===== src/rtl/matrix_pkg.sv =====
// Shared types and sizes for the matrix-multiply input loader.
// Both channels and the stream interface import this package.
package matrix_pkg;

  localparam int DATA_W   = 8;
  localparam int DEPTH    = 32;
  localparam int ADDR_W   = $clog2(DEPTH);
  localparam int MAT_ROWS = 4;
  localparam int MAT_COLS = 8;

  typedef enum logic [1:0] {
    EMPTY   = 2'b00,
    FILLING = 2'b01,
    FULL    = 2'b10
  } ch_state_e;

endpackage


===== src/rtl/matrix_loader_if.sv =====
// Valid/ready byte streams for the A and X matrices.
// The source drives the master side; the loader takes the slave side.
interface matrix_loader_if
  import matrix_pkg::*;
();

  logic              a_valid;
  logic [DATA_W-1:0] a_data;
  logic              a_ready;
  logic              x_valid;
  logic [DATA_W-1:0] x_data;
  logic              x_ready;

  modport master (
    output a_valid, a_data,
    output x_valid, x_data,
    input  a_ready, x_ready
  );

  modport slave (
    input  a_valid, a_data,
    input  x_valid, x_data,
    output a_ready, x_ready
  );

endinterface


===== src/rtl/matrix_loader_load_channel.sv =====
// One matrix channel: fill FSM, write counter, register file and
// an asynchronous read mux.
module load_channel
  import matrix_pkg::*;
(
  input  logic              clk,
  input  logic              rst,
  input  logic              en,
  input  logic              clr,
  input  logic              valid,
  input  logic [DATA_W-1:0] data,
  output logic              ready,
  output logic              done,
  input  logic [ADDR_W-1:0] raddr,
  output logic [DATA_W-1:0] rdata
);

  ch_state_e         state;
  ch_state_e         state_nx;
  logic [ADDR_W-1:0] cnt;
  logic [ADDR_W-1:0] cnt_nx;
  logic [DATA_W-1:0] mem [DEPTH];
  logic              accept;

  assign ready  = en && (state != FULL);
  assign accept = valid && ready;
  assign done   = (state == FULL);
  assign rdata  = mem[raddr];

  always_ff @(posedge clk) begin
    if (rst) begin
      state <= EMPTY;
      cnt   <= '0;
    end else begin
      state <= state_nx;
      cnt   <= cnt_nx;
    end
  end

  always_ff @(posedge clk) begin
    if (rst) begin
      for (int i = 0; i < DEPTH; i++)
        mem[i] <= '0;
    end else if (accept) begin
      mem[cnt] <= data;
    end
  end

  // cnt wraps to 0 on the final accept, so FULL always sits at cnt = 0
  always_comb begin
    state_nx = state;
    cnt_nx   = cnt;
    if (clr) begin
      state_nx = EMPTY;
      cnt_nx   = '0;
    end else begin
      unique case (state)
        EMPTY: begin
          if (accept) begin
            state_nx = (DEPTH == 1) ? FULL : FILLING;
            cnt_nx   = cnt + 1'b1;
          end
        end
        FILLING: begin
          if (accept) begin
            cnt_nx = cnt + 1'b1;
            if (cnt == ADDR_W'(DEPTH - 1))
              state_nx = FULL;
          end
        end
        FULL: begin
          state_nx = FULL;
        end
        default: begin
          state_nx = EMPTY;
          cnt_nx   = '0;
        end
      endcase
    end
  end

endmodule


===== src/rtl/matrix_loader.sv =====
// Input stage of the matrix-multiply datapath: loads A and X
// matrices from two streams and exposes combinational read ports.
module matrix_loader
  import matrix_pkg::*;
(
  input  logic              clk,
  input  logic              rst,
  input  logic              load_en,
  input  logic              clear,
  matrix_loader_if.slave    s,
  output logic              aload_done,
  output logic              xload_done,
  input  logic [ADDR_W-1:0] a_raddr,
  output logic [DATA_W-1:0] a_rdata,
  input  logic [ADDR_W-1:0] x_raddr,
  output logic [DATA_W-1:0] x_rdata
);

  // ready is held low during clear so a same-cycle element stays unconsumed
  logic en;
  assign en = load_en && !clear;

  load_channel u_a (
    .clk   (clk),
    .rst   (rst),
    .en    (en),
    .clr   (clear),
    .valid (s.a_valid),
    .data  (s.a_data),
    .ready (s.a_ready),
    .done  (aload_done),
    .raddr (a_raddr),
    .rdata (a_rdata)
  );

  load_channel u_x (
    .clk   (clk),
    .rst   (rst),
    .en    (en),
    .clr   (clear),
    .valid (s.x_valid),
    .data  (s.x_data),
    .ready (s.x_ready),
    .done  (xload_done),
    .raddr (x_raddr),
    .rdata (x_rdata)
  );

endmodule


===== src/flat_wrapper.sv =====
// flat-port wrapper written by rule: the top's interface ports become plain ports
module matrix_loader_flat import matrix_pkg::*;
  (clk, rst, load_en, clear, aload_done, xload_done, a_raddr, a_rdata, x_raddr, x_rdata, s_a_valid, s_a_data, s_x_valid, s_x_data, s_a_ready, s_x_ready);
  matrix_loader_if s_i ();
  input  logic clk;
  input  logic rst;
  input  logic load_en;
  input  logic clear;
  output logic aload_done;
  output logic xload_done;
  input  logic [ADDR_W-1:0] a_raddr;
  output logic [DATA_W-1:0] a_rdata;
  input  logic [ADDR_W-1:0] x_raddr;
  output logic [DATA_W-1:0] x_rdata;
  input wire logic [$bits(s_i.a_valid)-1:0] s_a_valid;
  input wire logic [$bits(s_i.a_data)-1:0] s_a_data;
  input wire logic [$bits(s_i.x_valid)-1:0] s_x_valid;
  input wire logic [$bits(s_i.x_data)-1:0] s_x_data;
  output wire logic [$bits(s_i.a_ready)-1:0] s_a_ready;
  output wire logic [$bits(s_i.x_ready)-1:0] s_x_ready;
  assign s_i.a_valid = s_a_valid;
  assign s_i.a_data = s_a_data;
  assign s_i.x_valid = s_x_valid;
  assign s_i.x_data = s_x_data;
  assign s_a_ready = s_i.a_ready;
  assign s_x_ready = s_i.x_ready;
  matrix_loader u_core (.clk(clk), .rst(rst), .load_en(load_en), .clear(clear), .s(s_i), .aload_done(aload_done), .xload_done(xload_done), .a_raddr(a_raddr), .a_rdata(a_rdata), .x_raddr(x_raddr), .x_rdata(x_rdata));
endmodule

===== config.mk =====
export PLATFORM = ihp-sg13g2
export DESIGN_NAME = matrix_loader_flat
export DESIGN_NICKNAME = d
export VERILOG_FILES = /design/src/rtl/matrix_pkg.sv /design/src/rtl/matrix_loader_if.sv /design/src/rtl/matrix_loader_load_channel.sv /design/src/rtl/matrix_loader.sv /design/src/flat_wrapper.sv
export SDC_FILE = /design/constraint.sdc
export NUM_CORES = 1
export LEC_CHECK = 0
export ABC_AREA = 1
export BUFFER_PORTS_ARGS = -buffer_cell sg13g2_buf_2
export CAP_MARGIN = 20
export CORE_ASPECT_RATIO = 1.1
export CORE_MARGIN = 35
export CORE_UTILIZATION = 55
export DETAILED_ROUTE_END_ITERATION = 6
export MAX_ROUTING_LAYER = Metal4
export PLACE_DENSITY = 0.77
export RECOVER_POWER = 50
export SKIP_LAST_GASP = 1
export SLEW_MARGIN = 15
export SYNTH_ARGS = -nofsm -noshare
export SYNTH_HDL_FRONTEND = slang
export SYNTH_SLANG_ARGS = --single-unit

===== constraint.sdc =====
create_clock -name clk -period 1.14 [get_ports clk]
set_input_delay 0.228 -clock clk [delete_from_list [all_inputs] [get_ports clk]]
set_output_delay 0.228 -clock clk [all_outputs]
set_load 0.03 [all_outputs]

# After elaboration in Yosys (flattened, before gate mapping)
# Memories as Yosys holds them, arrays and structs flattened.
# Cells that the tools add are included.
# totals
mem_bits_rw	512
latchBits	0
output_inout_bits	20
mem_count	2
romBits	0
regBits	14
# memory_table
name	depth	word_bits	read_ports	rd_clocked_by_memory_dff	wr	line_no	rtl
u_core.u_a.mem	32	8	1	0	32	matrix_loader_load_channel.sv:22	logic [DATA_W-1:0] mem [DEPTH];
u_core.u_x.mem	32	8	1	0	32	matrix_loader_load_channel.sv:22	
# op_classes
n_mux	26
n_shift	0
add_sub_neg	2
n_reduce_logical	17
eq_ne	16
bitwise_logic	2
mul	0
div	0
n_lt_le_gt_ge	0
# ops
op	n
$mux W5	4
$pmux W5 S2	2
$mux W8	2
$ne A2 B2 Y1 const B	8
$reduce_or A8 Y1	2
$mux W2	6
$pmux W2 S3	2
$add A5 B1 Y5 const B	2
$eq A5 B5 Y1 const B	2
$mux W1	10
$reduce_and A3 Y1	2
$reduce_or A2 Y1	3
$logic_and A1 B1 Y1	5
$eq A2 B1 Y1 const B	2
$eq A2 B2 Y1 const B	2
$logic_not A2 Y1	2
$ne A2 B1 Y1 const B	2
$reduce_and A2 Y1	2
$not A1 Y1	2
$logic_not A1 Y1	1

# Depth between registers and ports, before layout
# Gate-level depths: netlist of run 1.
# logic_depth
depth_word	9
mapped_depth	14
mapped_depth_nobuf	10

# By module
# A second synthesis of run 1 with hierarchy kept.
# unflattened
hier_cells	3593
area_unflattened_um2	51476.3
# modules_own_cells
module	instances	cells_per_inst	area_each_um2	seq_area_each_um2
load_channel at u_core.u_x	1	1813	26136.4	12884.1
load_channel at u_core.u_a	1	1778	25321.7	12884.1
matrix_loader	1	2	18.1	0.0

# Worst setup path before layout of run 1
# No wires, ideal clock.
# synth_path
path_kind	input to output
from	in x_raddr[2]
to	out x_rdata[2]
path_slack_ps	-148
t_arrival_ps	1060
stages	12
required_ps	912
n_path_buf	4
path_cell_list	buf_4 -> inv_1 -> buf_8 -> buf_8 -> buf_2 -> nand2_1 -> nand3_1 -> nand3_1 -> nand3_1 -> nand2_1 -> nand2_1 -> nand2_1
# synth_via
elab_chain_len	1
# synth_rtl
item	line_no	rtl
from (decl)	flat_wrapper.sv:13	input logic [ADDR_W-1:0] x_raddr;
$mem_v2 Z32 W8	--	
to (decl)	flat_wrapper.sv:14	output logic [DATA_W-1:0] x_rdata;
# Every way passes these cells.

# Worst setup path in the final report of run 1
# layout_path
from	in a_raddr[2]
to	out a_rdata[5]
# layout_via
elab_chain_len	1
# layout_rtl
item	line_no	rtl
from (decl)	flat_wrapper.sv:11	input logic [ADDR_W-1:0] a_raddr;
$mem_v2 Z32 W8	--	
to (decl)	flat_wrapper.sv:12	output logic [DATA_W-1:0] a_rdata;
# Every way passes these cells.

==> results of run 1 <==
==> sequential cells by signal (all words and copies together), names as in the netlist <==
register and count:
u_core.u_a.cnt 5, u_core.u_a.mem 256, u_core.u_a.state 2, u_core.u_x.cnt 5, u_core.u_x.mem 256, u_core.u_x.state 2
==> metal layers <==
metal	GRT usage	wire, um
Metal3	0.1541	49210
Metal2	0.3090	67100
Metal5	-	0
Metal4	0.01679	15680
==> critical path, delay by kind of cell <==
family | cells | cell delay (ps)
simple gates | 6 | 480
buf+inv | 6 | 470
compound gates | 1 | 80
==> cells in the final DEF, fill, tap and decap left out <==
cell type,Yosys,layout
and2_2,0,2
a21oi_2,0,8
nand2b_1,89,89
inv_8,1,5
nor2b_1,14,14
nand3b_1,20,20
nand4_1,4,4
buf_16,21,123
inv_16,7,7
dfrbpq_1,526,494
buf_8,35,252
inv_2,6,27
inv_1,212,186
inv_4,0,2
dlygate4sd3_1,0,1
nand2_2,140,248
o21ai_1,476,476
dfrbpq_2,0,32
buf_4,115,100
buf_1,104,318
nor3_1,16,14
nand2_1,606,498
a21oi_1,44,36
nor2_2,3,7
tiehi,1,526
nor3_2,4,6
nand3_1,887,887
buf_2,85,175
nor2_1,48,44
nor2b_2,2,2
==> how the worst max path moves through the flow <==
stage                                        start    endpoint  slack, ps
4_1_cts         u_core.u_a.mem[3][6]$_SDFFCE_PN0P_  a_rdata[6]       -410
3_3_place_gp                            x_raddr[2]  x_rdata[0]       -530
5_1_grt        u_core.u_a.mem[12][3]$_SDFFCE_PN0P_  a_rdata[3]       -500
6_report                                a_raddr[2]  a_rdata[5]       -370
2_1_floorplan                           x_raddr[0]  x_rdata[2]        -30
3_5_place_dp                            a_raddr[2]  a_rdata[3]       -690
==> metrics by stage <==
stage               std cells  setup WS [ps]  instance area, um2
finish                   4603         -370.3               69110
global route             4603         -499.7               69110
CTS                      4579         -405.6               68180
detailed placement       4425         -690.1               61330
global placement         4422         -527.4               61310
floorplan                3995         -25.86               57170
==> timing repair <==
| action | in CTS | in global routing |
|---|---|---|
| pin swaps | 149 | 82 |
| endpoints found under the setup margin | 490 | 534 |
| hold buffers | 1 | 0 |
| gates resized for setup | 307 | 138 |
| hold endpoints to repair | 2 | 0 |
| setup buffers | 60 | 38 |
==> cell type report <==
type	instances	area [um2]	area share
tie	526	3817	0.05523
clock buffer	97	4400	0.06366
sequential	526	25830	0.3737
clock inverter	1	7.258	0.0001050
inverter	226	1555	0.02250
timing repair buffer	872	12490	0.1807
multi-input combinational	2355	21020	0.3042
==> cells by family after synthesis <==
group	Yosys count	share of synthesized area
AO/OA/AOI/OAI	520	0.08937
buffers and inverters	588	0.1224
flip-flops	526	0.4881
other	1	0.0001375
AND/OR/NAND/NOR	1835	0.3000
==> power breakdown <==
part           internal, mW  total [mW]  switching [mW]
registers              25.0        25.1          0.0107
clock network          12.3        18.3            5.96
logic                  1.27        3.13            1.86
total                  38.7        46.5            7.84
==> out/qor.txt, run 1 <==
TritonCTS clock tree - done
Reg2reg path depth - 12
Total GRT Usage - 0.1595
Startpoint types - input pin
Min-Delay Endpoint - u_core.u_a.mem[11][2]$_SDFFCE_PN0P_
Post-Syn Instances - 3470
RSZ-0062 raised after global routing - true
CTS H-tree depth - 4
Detailed Place HPWL - 95350 um
Synth Warn # - 1
Violated checks - max-fanout violations, negative setup slack
Hold Slack - 93.65 ps
Initial antenna violation count - 0
N_taps - 0
Type of the tightest min-delay check - input pin to flip-flop
First-pass GRT wire length - 195000 um
Starting Density - 0.5566
Clock Sinks - 526
Port Buffers - 51
# IOs - 52
Peak supply drop - 26790 uV
Post-route DRC - 0
Top-count cell post-synth - nand3_1
Via-per-instance ratio - 6.265
Number of global-route vias before repair - 26739
Reg-to-Reg Start - u_core.u_a.state[0]$_SDFFE_PP0P_
Largest cells by area after synthesis - dfrbpq_1 (49%), nand3_1 (15%), nand2_1 (8.3%)
Kind of critical path - input pin to primary output
Pwr Density - 672.7 nW/um2
Clock Skews - 8.640 ps
DR WL/cell - 28.67 um
Final slew viol count - 0
Final core utilization - 0.7287
Root Buffer - buf_16
Yosys cell types - 27
Die height - 394.9 um
TritonCTS buffer count - 83
# nets final - 4622
Synth top area share - 0.4881
Final Cycle Share - 1.325
Arrival @ worst endpoint - 1280 ps
Area leader, netlist - dfrbpq_1
DR pass1 iterations - 5
Initial drt markers - 2485
Final WL - 132000 um
CP max FO - 8
Area grow syn2layout - 30.93%
Num rows - 85
Syn Std Cell Area - 52790 um2
Reg-to-reg slack, setup - -280 ps
Crit-path cells - buf_8 -> buf_16 -> buf_16 -> buf_8 -> buf_2 -> a21oi_1 -> nand2_1 -> nand2_2 -> nand2_2 -> nand3_1 -> nand3_1 -> nand2_2 -> buf_8
Fillers - 3975
R2r endpoint - u_core.u_a.mem[12][6]$_SDFFCE_PN0P_
WHS Path Cells - 3
Final TNS setup - -73200 ps
Status - finished, violations left
DIE AREA - 144300 um2
Register bit total from synthesis - 526
Max-fanout violation count - 1
Gpl congestion - 0.6414
Die span in x - 365.4 um
Hold Startpoint - s_a_data[2]
Post-synth top flop - dfrbpq_1
Layout cell share with drive strength beyond 1 - 0.2164
F_max - 662.1 MHz
Mapped Avg Cell Area - 15.21 um2
Buffer depth of the longest clock path - 3
Via count - 28840
Clock Pin Slew Worst Setup and Hold Paths - 20 ps
WP data required - 910 ps
Most frequent cells after synthesis - nand3_1 (887), nand2_1 (606), dfrbpq_1 (526)
Largest net degree at the start of global routing - 17
GR Overflow Total - 0
Max-cap violation count - 0
Max incr delay on CP - 170 ps
Overall power - 46.49 mW
Antenna viol nets, final - 0
Ant diodes - 0
Final min period - 1510 ps
Final Hold Viols - 0
Lkg Pwr - 2225 nW
CP Capture Type - primary output
Worst-margin pin slew - 382.5 ps
Endpoints failing setup - 498
Worst setup margin - -370.3 ps
Clock Latency Late Sink - 340 ps
CP max-delay cell - nand3_1
Worst slew margin - 0.8474
Post-synthesis sequential area ratio - 0.4881
Core box area - 94850 um2
Power figures use the tool's default switching activity.
==> inputs of run 2 (changes only) <==
--- a/config.mk
+++ b/config.mk
@@ -6,7 +6,7 @@
 export NUM_CORES = 1
 export LEC_CHECK = 0
 export ABC_AREA = 1
-export BUFFER_PORTS_ARGS = -buffer_cell sg13g2_buf_2
+export BUFFER_PORTS_ARGS = -buffer_cell sg13g2_buf_4
 export CAP_MARGIN = 20
 export CORE_ASPECT_RATIO = 1.1
 export CORE_MARGIN = 35
==> run 2 against run 1 <==
The run still ends with max-fanout violations, negative setup slack unresolved; register-to-register slack got worse by 190 ps; count of clock-buffer cells in the layout did not move; sequential power is essentially flat; cell area rose by 1.1%; core utilization is 0.77 points higher; combinational power decreased by 2%; power about the same; largest power group unchanged.
==> out/qor.txt, run 2 (synthesized netlist as in run 1, its figures left out) <==
Initial antenna violation count - 0 (unchanged)
Max-cap violation count - 0 (unchanged)
DIE AREA - 144300 um2 (unchanged)
Type of the tightest min-delay check - input pin to flip-flop
Final WL - 131500 um (-0.40%)
Status - finished, violations left
Peak supply drop - 19390 uV (-28%)
Seq pwr share - 0.539 (about the same)
Kind of critical path - flip-flop to flip-flop
TritonCTS clock tree - done
Clock Skews - 67.82 ps (+59.18 ps)
Switching share of power - 0.1688 (+0.0002102)
Post-route DRC - 0 (unchanged)
Most common cell after layout, fill and taps aside - nand3_1
P_int - 38.61 mW (-0.11%)
Startpoint types - flip-flop
Final Cycle Share - 1.408 (+0.08369)
# IOs - 52 (unchanged)
Buffer depth of the longest clock path - 3 (unchanged)
F_max - 622.8 MHz (-5.9%)
Cell area after layout - 69840 um2 (+1.1%)
WP data required - 1340 ps (+430 ps)
Violated checks - max-fanout violations, negative setup slack
Layout cell share with drive strength beyond 1 - 0.2092 (-0.007143)
Initial drt markers - 2337 (-6.0%)
Placement Cell Area - 61360 um2 (about the same)
CP max FO - 6 (-2)
RSZ-0062 raised after global routing - true
Fillers - 3912 (-1.6%)
Via-per-instance ratio - 6.107 (-2.5%)
Via count - 28427 (-1.4%)
N_taps - 0 (unchanged)
Combinational share of power - 0.066 (about the same)
WHS Path Cells - 5 (+2)
Final min period - 1606 ps (+95.40 ps)
Final TNS setup - -144640 ps (-71440 ps)
Starting Density - 0.5566 (unchanged)
Core box area - 94850 um2 (unchanged)
Number of global-route vias before repair - 26851 (+0.42%)
Clock Power Share - 0.395 (about the same)
Routed wl Metal3 - 49440 um (+0.47%)
Top flop regs - u_core.u_a.mem x256, u_core.u_x.mem x256
Reg area - 25820 um2 (about the same)
Area grow syn2layout - 32.31%
Reg-to-Reg Start - u_core.u_a.state[0]$_SDFFE_PP0P_
Num rows - 85 (unchanged)
Min-Delay Endpoint - u_core.u_x.state[0]$_SDFFE_PP0P_
TritonCTS buffer count - 83 (unchanged)
Final Hold Viols - 0 (unchanged)
Worst slew margin - 0.8444 (-0.003075)
Die height - 394.9 um (unchanged)
Port Buffers - 51 (unchanged)
# nets final - 4674 (+1.1%)
Detailed Place HPWL - 92830 um (-2.6%)
R2r endpoint - u_core.u_a.mem[25][7]$_SDFFCE_PN0P_
First-pass GRT wire length - 189300 um (-2.9%)
Largest net degree at the start of global routing - 17 (unchanged)
Psw - 7.839 mW (about the same)
Reg2reg path depth - 13 (+1)
Pwr Density - 665.1 nW/um2 (-1.1%)
Antenna viol nets, final - 0 (unchanged)
DR WL/cell - 28.24 um (-1.5%)
Metal4 WL - 15100 um (-3.7%)
Clock Sinks - 526 (unchanged)
Metal2 WL - 66920 um (-0.25%)
Most frequent cells in the layout - nand3_1 (887), tiehi (526), nand2_1 (514)
Multi-input logic area - 20960 um2 (-0.30%)
Ant diodes - 0 (unchanged)
GR Overflow Total - 0 (unchanged)
Hold Startpoint - rst
Lkg Pwr - 2196 nW (-1.3%)
Max-fanout violation count - 1 (unchanged)
CP Capture Type - flip-flop
Total GRT Usage - 0.1535 (-0.005952)
Root Buffer - buf_16
Worst setup margin - -465.7 ps (-95.40 ps)
Die span in x - 365.4 um (unchanged)
Final slew viol count - 0 (unchanged)
Reg-to-reg slack, setup - -470 ps (-190 ps)
CTS H-tree depth - 4 (unchanged)
Gpl congestion - 0.6588 (+2.7%)
Clock Latency Late Sink - 370 ps (+30 ps)
DR pass1 iterations - 5 (unchanged)
Arrival @ worst endpoint - 1810 ps (+530 ps)
Clock Pin Slew Worst Setup and Hold Paths - 30 ps (about the same)
Endpoints failing setup - 532 (+6.8%)
Worst-margin pin slew - 390.2 ps (+7.711 ps)
==> run 2: cell count changes in the layout (fill, tap and decap cells not counted), moves of 4 or more <==
cell / delta
inv_1: +10
inv_2: -9
nand2_2: -16
nand2_1: +16
buf_1: +29
buf_4: +53
dfrbpq_2: -4
dfrbpq_1: +4
dlygate4sd3_1: +13
buf_2: -44
==> run 2: layout make-up <==
cell class                      count  share of cell area
Timing Repair Buffer              924              0.1907
Multi-Input combinational cell   2355              0.3001
Clock buffer                       97             0.06300
Sequential cell                   526              0.3697
Inverter                          226             0.02185
Tie cell                          526             0.05466
Clock inverter                      1           0.0001039
==> run 2: worst max path at each step <==
| stage | slack, ps | cells past startpoint | start | endpoint |
|---|---|---|---|---|
| global route | -730 | 13 | u_core.u_a.state[0]$_SDFFE_PP0P_ | u_core.u_a.mem[25][7]$_SDFFCE_PN0P_ |
| global placement | -420 | 13 | x_raddr[2] | x_rdata[6] |
| floorplan | -30 | 10 | x_raddr[0] | x_rdata[2] |
| finish | -470 | 13 | u_core.u_a.state[0]$_SDFFE_PP0P_ | u_core.u_a.mem[25][7]$_SDFFCE_PN0P_ |
| CTS | -430 | 8 | u_core.u_a.mem[7][1]$_SDFFCE_PN0P_ | a_rdata[1] |
| detailed placement | -440 | 11 | a_raddr[0] | a_rdata[5] |
==> run 2: what timing repair did <==
item                                    CTS  global route
pin swaps                               119            80
endpoints found under the setup margin  489           539
cloned                                    0             0
hold endpoints to repair                  0            62
gates resized for setup                 226           192
hold buffers                              0            14
setup buffers                            45            98
==> run 2: routing by layer <==
metal / global-route usage / part of all wire
Metal2: 0.2905 / 0.51
Metal4: 0.01775 / 0.11
Metal5: - / 0
Metal3: 0.1526 / 0.38
==> run 2: power by group through the flow <==
stage	clock network, mW	logic, mW	registers (mW)
after global placement	0	2.65	25.3
after CTS	18.3	2.85	25.1
after detailed placement	0	2.67	25.3
after floorplan	0	1.53	25.2
after global routing	19.1	3.29	25.0
final	18.3	3.06	25.1
==> run 2: critical path, stage by stage, from the launching register on <==
cell,delay [ps]
dfrbpq_1,180
inv_2,40
nand2_2,40
nand4_1,70
dlygate4sd2_1,260
nor2_2,120
buf_8,130
buf_16,80
buf_8,60
nand3_1,120
buf_8,140
buf_1,70
nand3_1,50
o21ai_1,70
==> run 2: stage by stage <==
step / hold slack [ps] / setup slack [ps] / power [mW] / util / cells
2_1_floorplan: 267.9 / -25.86 / 26.78 / - / 3995
3_3_place_gp: 277.4 / -420.7 / 27.90 / 0.6469 / 4420
3_5_place_dp: 283.7 / -435.0 / 27.92 / 0.6470 / 4421
4_1_cts: 6.563 / -425.6 / 46.18 / 0.7131 / 4562
5_1_grt: 32.97 / -728.3 / 47.42 / 0.7364 / 4655
6_report: 240.2 / -465.7 / 46.45 / 0.7364 / 4655
==> inputs of run 3 (changes only) <==
--- a/config.mk
+++ b/config.mk
@@ -15,6 +15,7 @@
 export MAX_ROUTING_LAYER = Metal4
 export PLACE_DENSITY = 0.77
 export RECOVER_POWER = 50
+export SETUP_SLACK_MARGIN = 0.4
 export SKIP_LAST_GASP = 1
 export SLEW_MARGIN = 15
 export SYNTH_ARGS = -nofsm -noshare
==> run 3 against run 2 <==
The flow still finishes with violations (max-fanout violations, negative setup slack); critical path depth decreased by 4; combinational power up 1%; clock skew is 58 ps lower; wire length rose by 0.28%; non-clock buffer count is 79 lower; largest cell class unchanged; via count shrank 0.25%; maximum frequency grew 3.7%; cell count down 1.7%; flip-flop and latch count did not move; sequential power about the same; highest routed layer unchanged.
==> out/qor.txt, run 3 (synthesized netlist as in run 1, its figures left out) <==
Final core utilization - 0.7250 (-0.01142)
TritonCTS buffer count - 83 (unchanged)
DR WL/cell - 28.81 um (+2.0%)
Placement Cell Area - 61390 um2 (about the same)
Fillers - 3985 (+1.9%)
Via count - 28357 (-0.25%)
# nets final - 4595 (-1.7%)
Peak supply drop - 13350 uV (-31%)
Worst slew margin - 0.8586 (+0.01421)
Lkg Pwr - 2242 nW (+2.1%)
Final TNS setup - -101990 ps (+42650 ps)
Status - finished, violations left
Pwr Density - 674.2 nW/um2 (+1.4%)
Max-fanout violation count - 1 (unchanged)
Overall power - 46.36 mW (-0.20%)
N_taps - 0 (unchanged)
Num rows - 85 (unchanged)
Crit-path cells - nand2b_1 -> nand2_1 -> nand3_1 -> nand3_1 -> buf_4 -> nand2_2 -> nand2_2 -> nand2_2 -> buf_8
Antenna viol nets, final - 0 (unchanged)
Clock Pin Slew Worst Setup and Hold Paths - 20 ps (about the same)
Violated checks - max-fanout violations, negative setup slack
Die height - 394.9 um (unchanged)
CP max-delay cell - dfrbpq_1
Final Instance Count excl. Fillers - 4576 (-1.7%)
CP max FO - 2 (-4)
Initial drt markers - 2435 (+4.2%)
Buffer depth of the longest clock path - 3 (unchanged)
Largest net degree at the start of global routing - 17 (unchanged)
DR pass1 iterations - 5 (unchanged)
Final WL - 131800 um (+0.28%)
Seq pwr share - 0.540 (about the same)
Final slew viol count - 0 (unchanged)
CP Capture Type - primary output
Startpoint types - flip-flop
Worst setup margin - -408.3 ps (+57.34 ps)
WP data required - 910 ps (-430 ps)
Critical Path Most Common Cell - nand2_2
Post-route DRC - 0 (unchanged)
RSZ-0062 raised after global routing - true
Final Cycle Share - 1.358 (-0.05030)
Cell area after layout - 68760 um2 (-1.6%)
P_int - 38.62 mW (about the same)
Place WS - -637.6 ps (-202.5 ps)
Number of global-route vias before repair - 26704 (-0.55%)
Final min period - 1548 ps (-57.34 ps)
Type of the tightest min-delay check - input pin to flip-flop
Placed cells - 4388 (-0.75%)
CP delay by family, top - simple AND/OR/NAND/NOR gates
Combinational share of power - 0.067 (about the same)
Area grow syn2layout - 30.26%
Clock Power Share - 0.393 (-0.002)
Most frequent cells in the layout - nand3_1 (887), tiehi (526), dfrbpq_1 (514)
CTS H-tree depth - 4 (unchanged)
Top flop regs - u_core.u_a.mem x256, u_core.u_x.mem x256
Layout cell share with drive strength beyond 1 - 0.2102 (+0.0009899)
Via-per-instance ratio - 6.197 (+1.5%)
Detailed Place HPWL - 96610 um (+4.1%)
Clock Latency Late Sink - 340 ps (-30 ps)
Kind of critical path - flip-flop to primary output
Most common cell after layout, fill and taps aside - nand3_1
Psw - 7.737 mW (-1.3%)
Max-cap violation count - 0 (unchanged)
Buffer and inverter count on the worst path - 2 (-5)
TritonCTS clock tree - done
Total GRT Usage - 0.1590 (+0.005405)
Ant diodes - 0 (unchanged)
Root Buffer - buf_16
Hold-fix buffers at CTS - 0 (unchanged)
Switching share of power - 0.1669 (-0.001864)
F_max - 645.9 MHz (+3.7%)
First-pass GRT wire length - 194400 um (+2.7%)
Die span in x - 365.4 um (unchanged)
Port Buffers - 51 (unchanged)
Clock Skews - 9.457 ps (-58.37 ps)
Initial antenna violation count - 0 (unchanged)
Worst-margin pin slew - 354.6 ps (-35.62 ps)
Final Hold Viols - 0 (unchanged)
Clock Sinks - 526 (unchanged)
Gpl congestion - 0.6400 (-2.9%)
GR Overflow Total - 0 (unchanged)
Arrival @ worst endpoint - 1320 ps (-490 ps)
Hold Slack - 71.77 ps (-168.4 ps)
DIE AREA - 144300 um2 (unchanged)
Reg-to-reg slack, setup - -310 ps (+160 ps)
# IOs - 52 (unchanged)
Starting Density - 0.5566 (unchanged)
Endpoints failing setup - 538 (+1.1%)
Core box area - 94850 um2 (unchanged)
Max incr delay on CP - 180 ps (-80 ps)
[run 3: cell types whose count changed in the layout (fill, tap and decap cells not counted), sizes merged]
cell,previous run,this run
buf,1006,942
dlygate4sd2,1,0
dlygate4sd3,14,0
[run 3: path summary, 6_finish.rpt]
kind | from | endpoint | depth (start not counted)
worst max-delay path | u_core.u_x.mem[27][6]$_SDFFCE_PN0P_ | x_rdata[6] | 9
worst min-delay path | s_x_data[0] | u_core.u_x.mem[22][0]$_SDFFCE_PN0P_ | 3
worst max register to register | u_core.u_x.state[0]$_SDFFE_PP0P_ | u_core.u_x.mem[3][4]$_SDFFCE_PN0P_ | 13
worst min register to register | u_core.u_a.mem[8][7]$_SDFFCE_PN0P_ | u_core.u_a.mem[8][7]$_SDFFCE_PN0P_ | 2
[run 3: metal layers]
metal / up-vias / wire length [um] / track usage
Metal4: 0 / 13870 / 0.01374
Metal1: 13624 / - / -
Metal5: - / 0 / -
Metal3: 1727 / 50620 / 0.1598
Metal2: 13006 / 67340 / 0.3031
[run 3: layout make-up]
cell class,instances,area [um2],share of cell area
clock buffer,97,4400,0.06399
clock inverter,1,7.258,0.0001055
sequential,526,25790,0.3751
timing repair buffer,845,12100,0.1760
multi-input combinational,2355,21080,0.3065
inverter,226,1571,0.02285
tie,526,3817,0.05552
[run 3: power groups by stage]
stage / combinational, mW / sequential (mW) / clock [mW]
2_1_floorplan: 1.67 / 25.2 / 0
3_3_place_gp: 2.71 / 25.3 / 0
3_5_place_dp: 2.74 / 25.3 / 0
4_1_cts: 2.93 / 25.1 / 18.2
5_1_grt: 3.31 / 25.0 / 18.9
6_report: 3.10 / 25.1 / 18.2
[run 3: worst min-delay path: stages]
cell and delay [ps]:
buf_4 60, nand3_1 40, o21ai_1 40
[run 3: what timing repair did]
item,CTS,global route
endpoints found under the hold margin,0,0
setup buffers,63,27
pin swaps,142,67
gates resized for setup,203,118
setup endpoints to repair,546,546
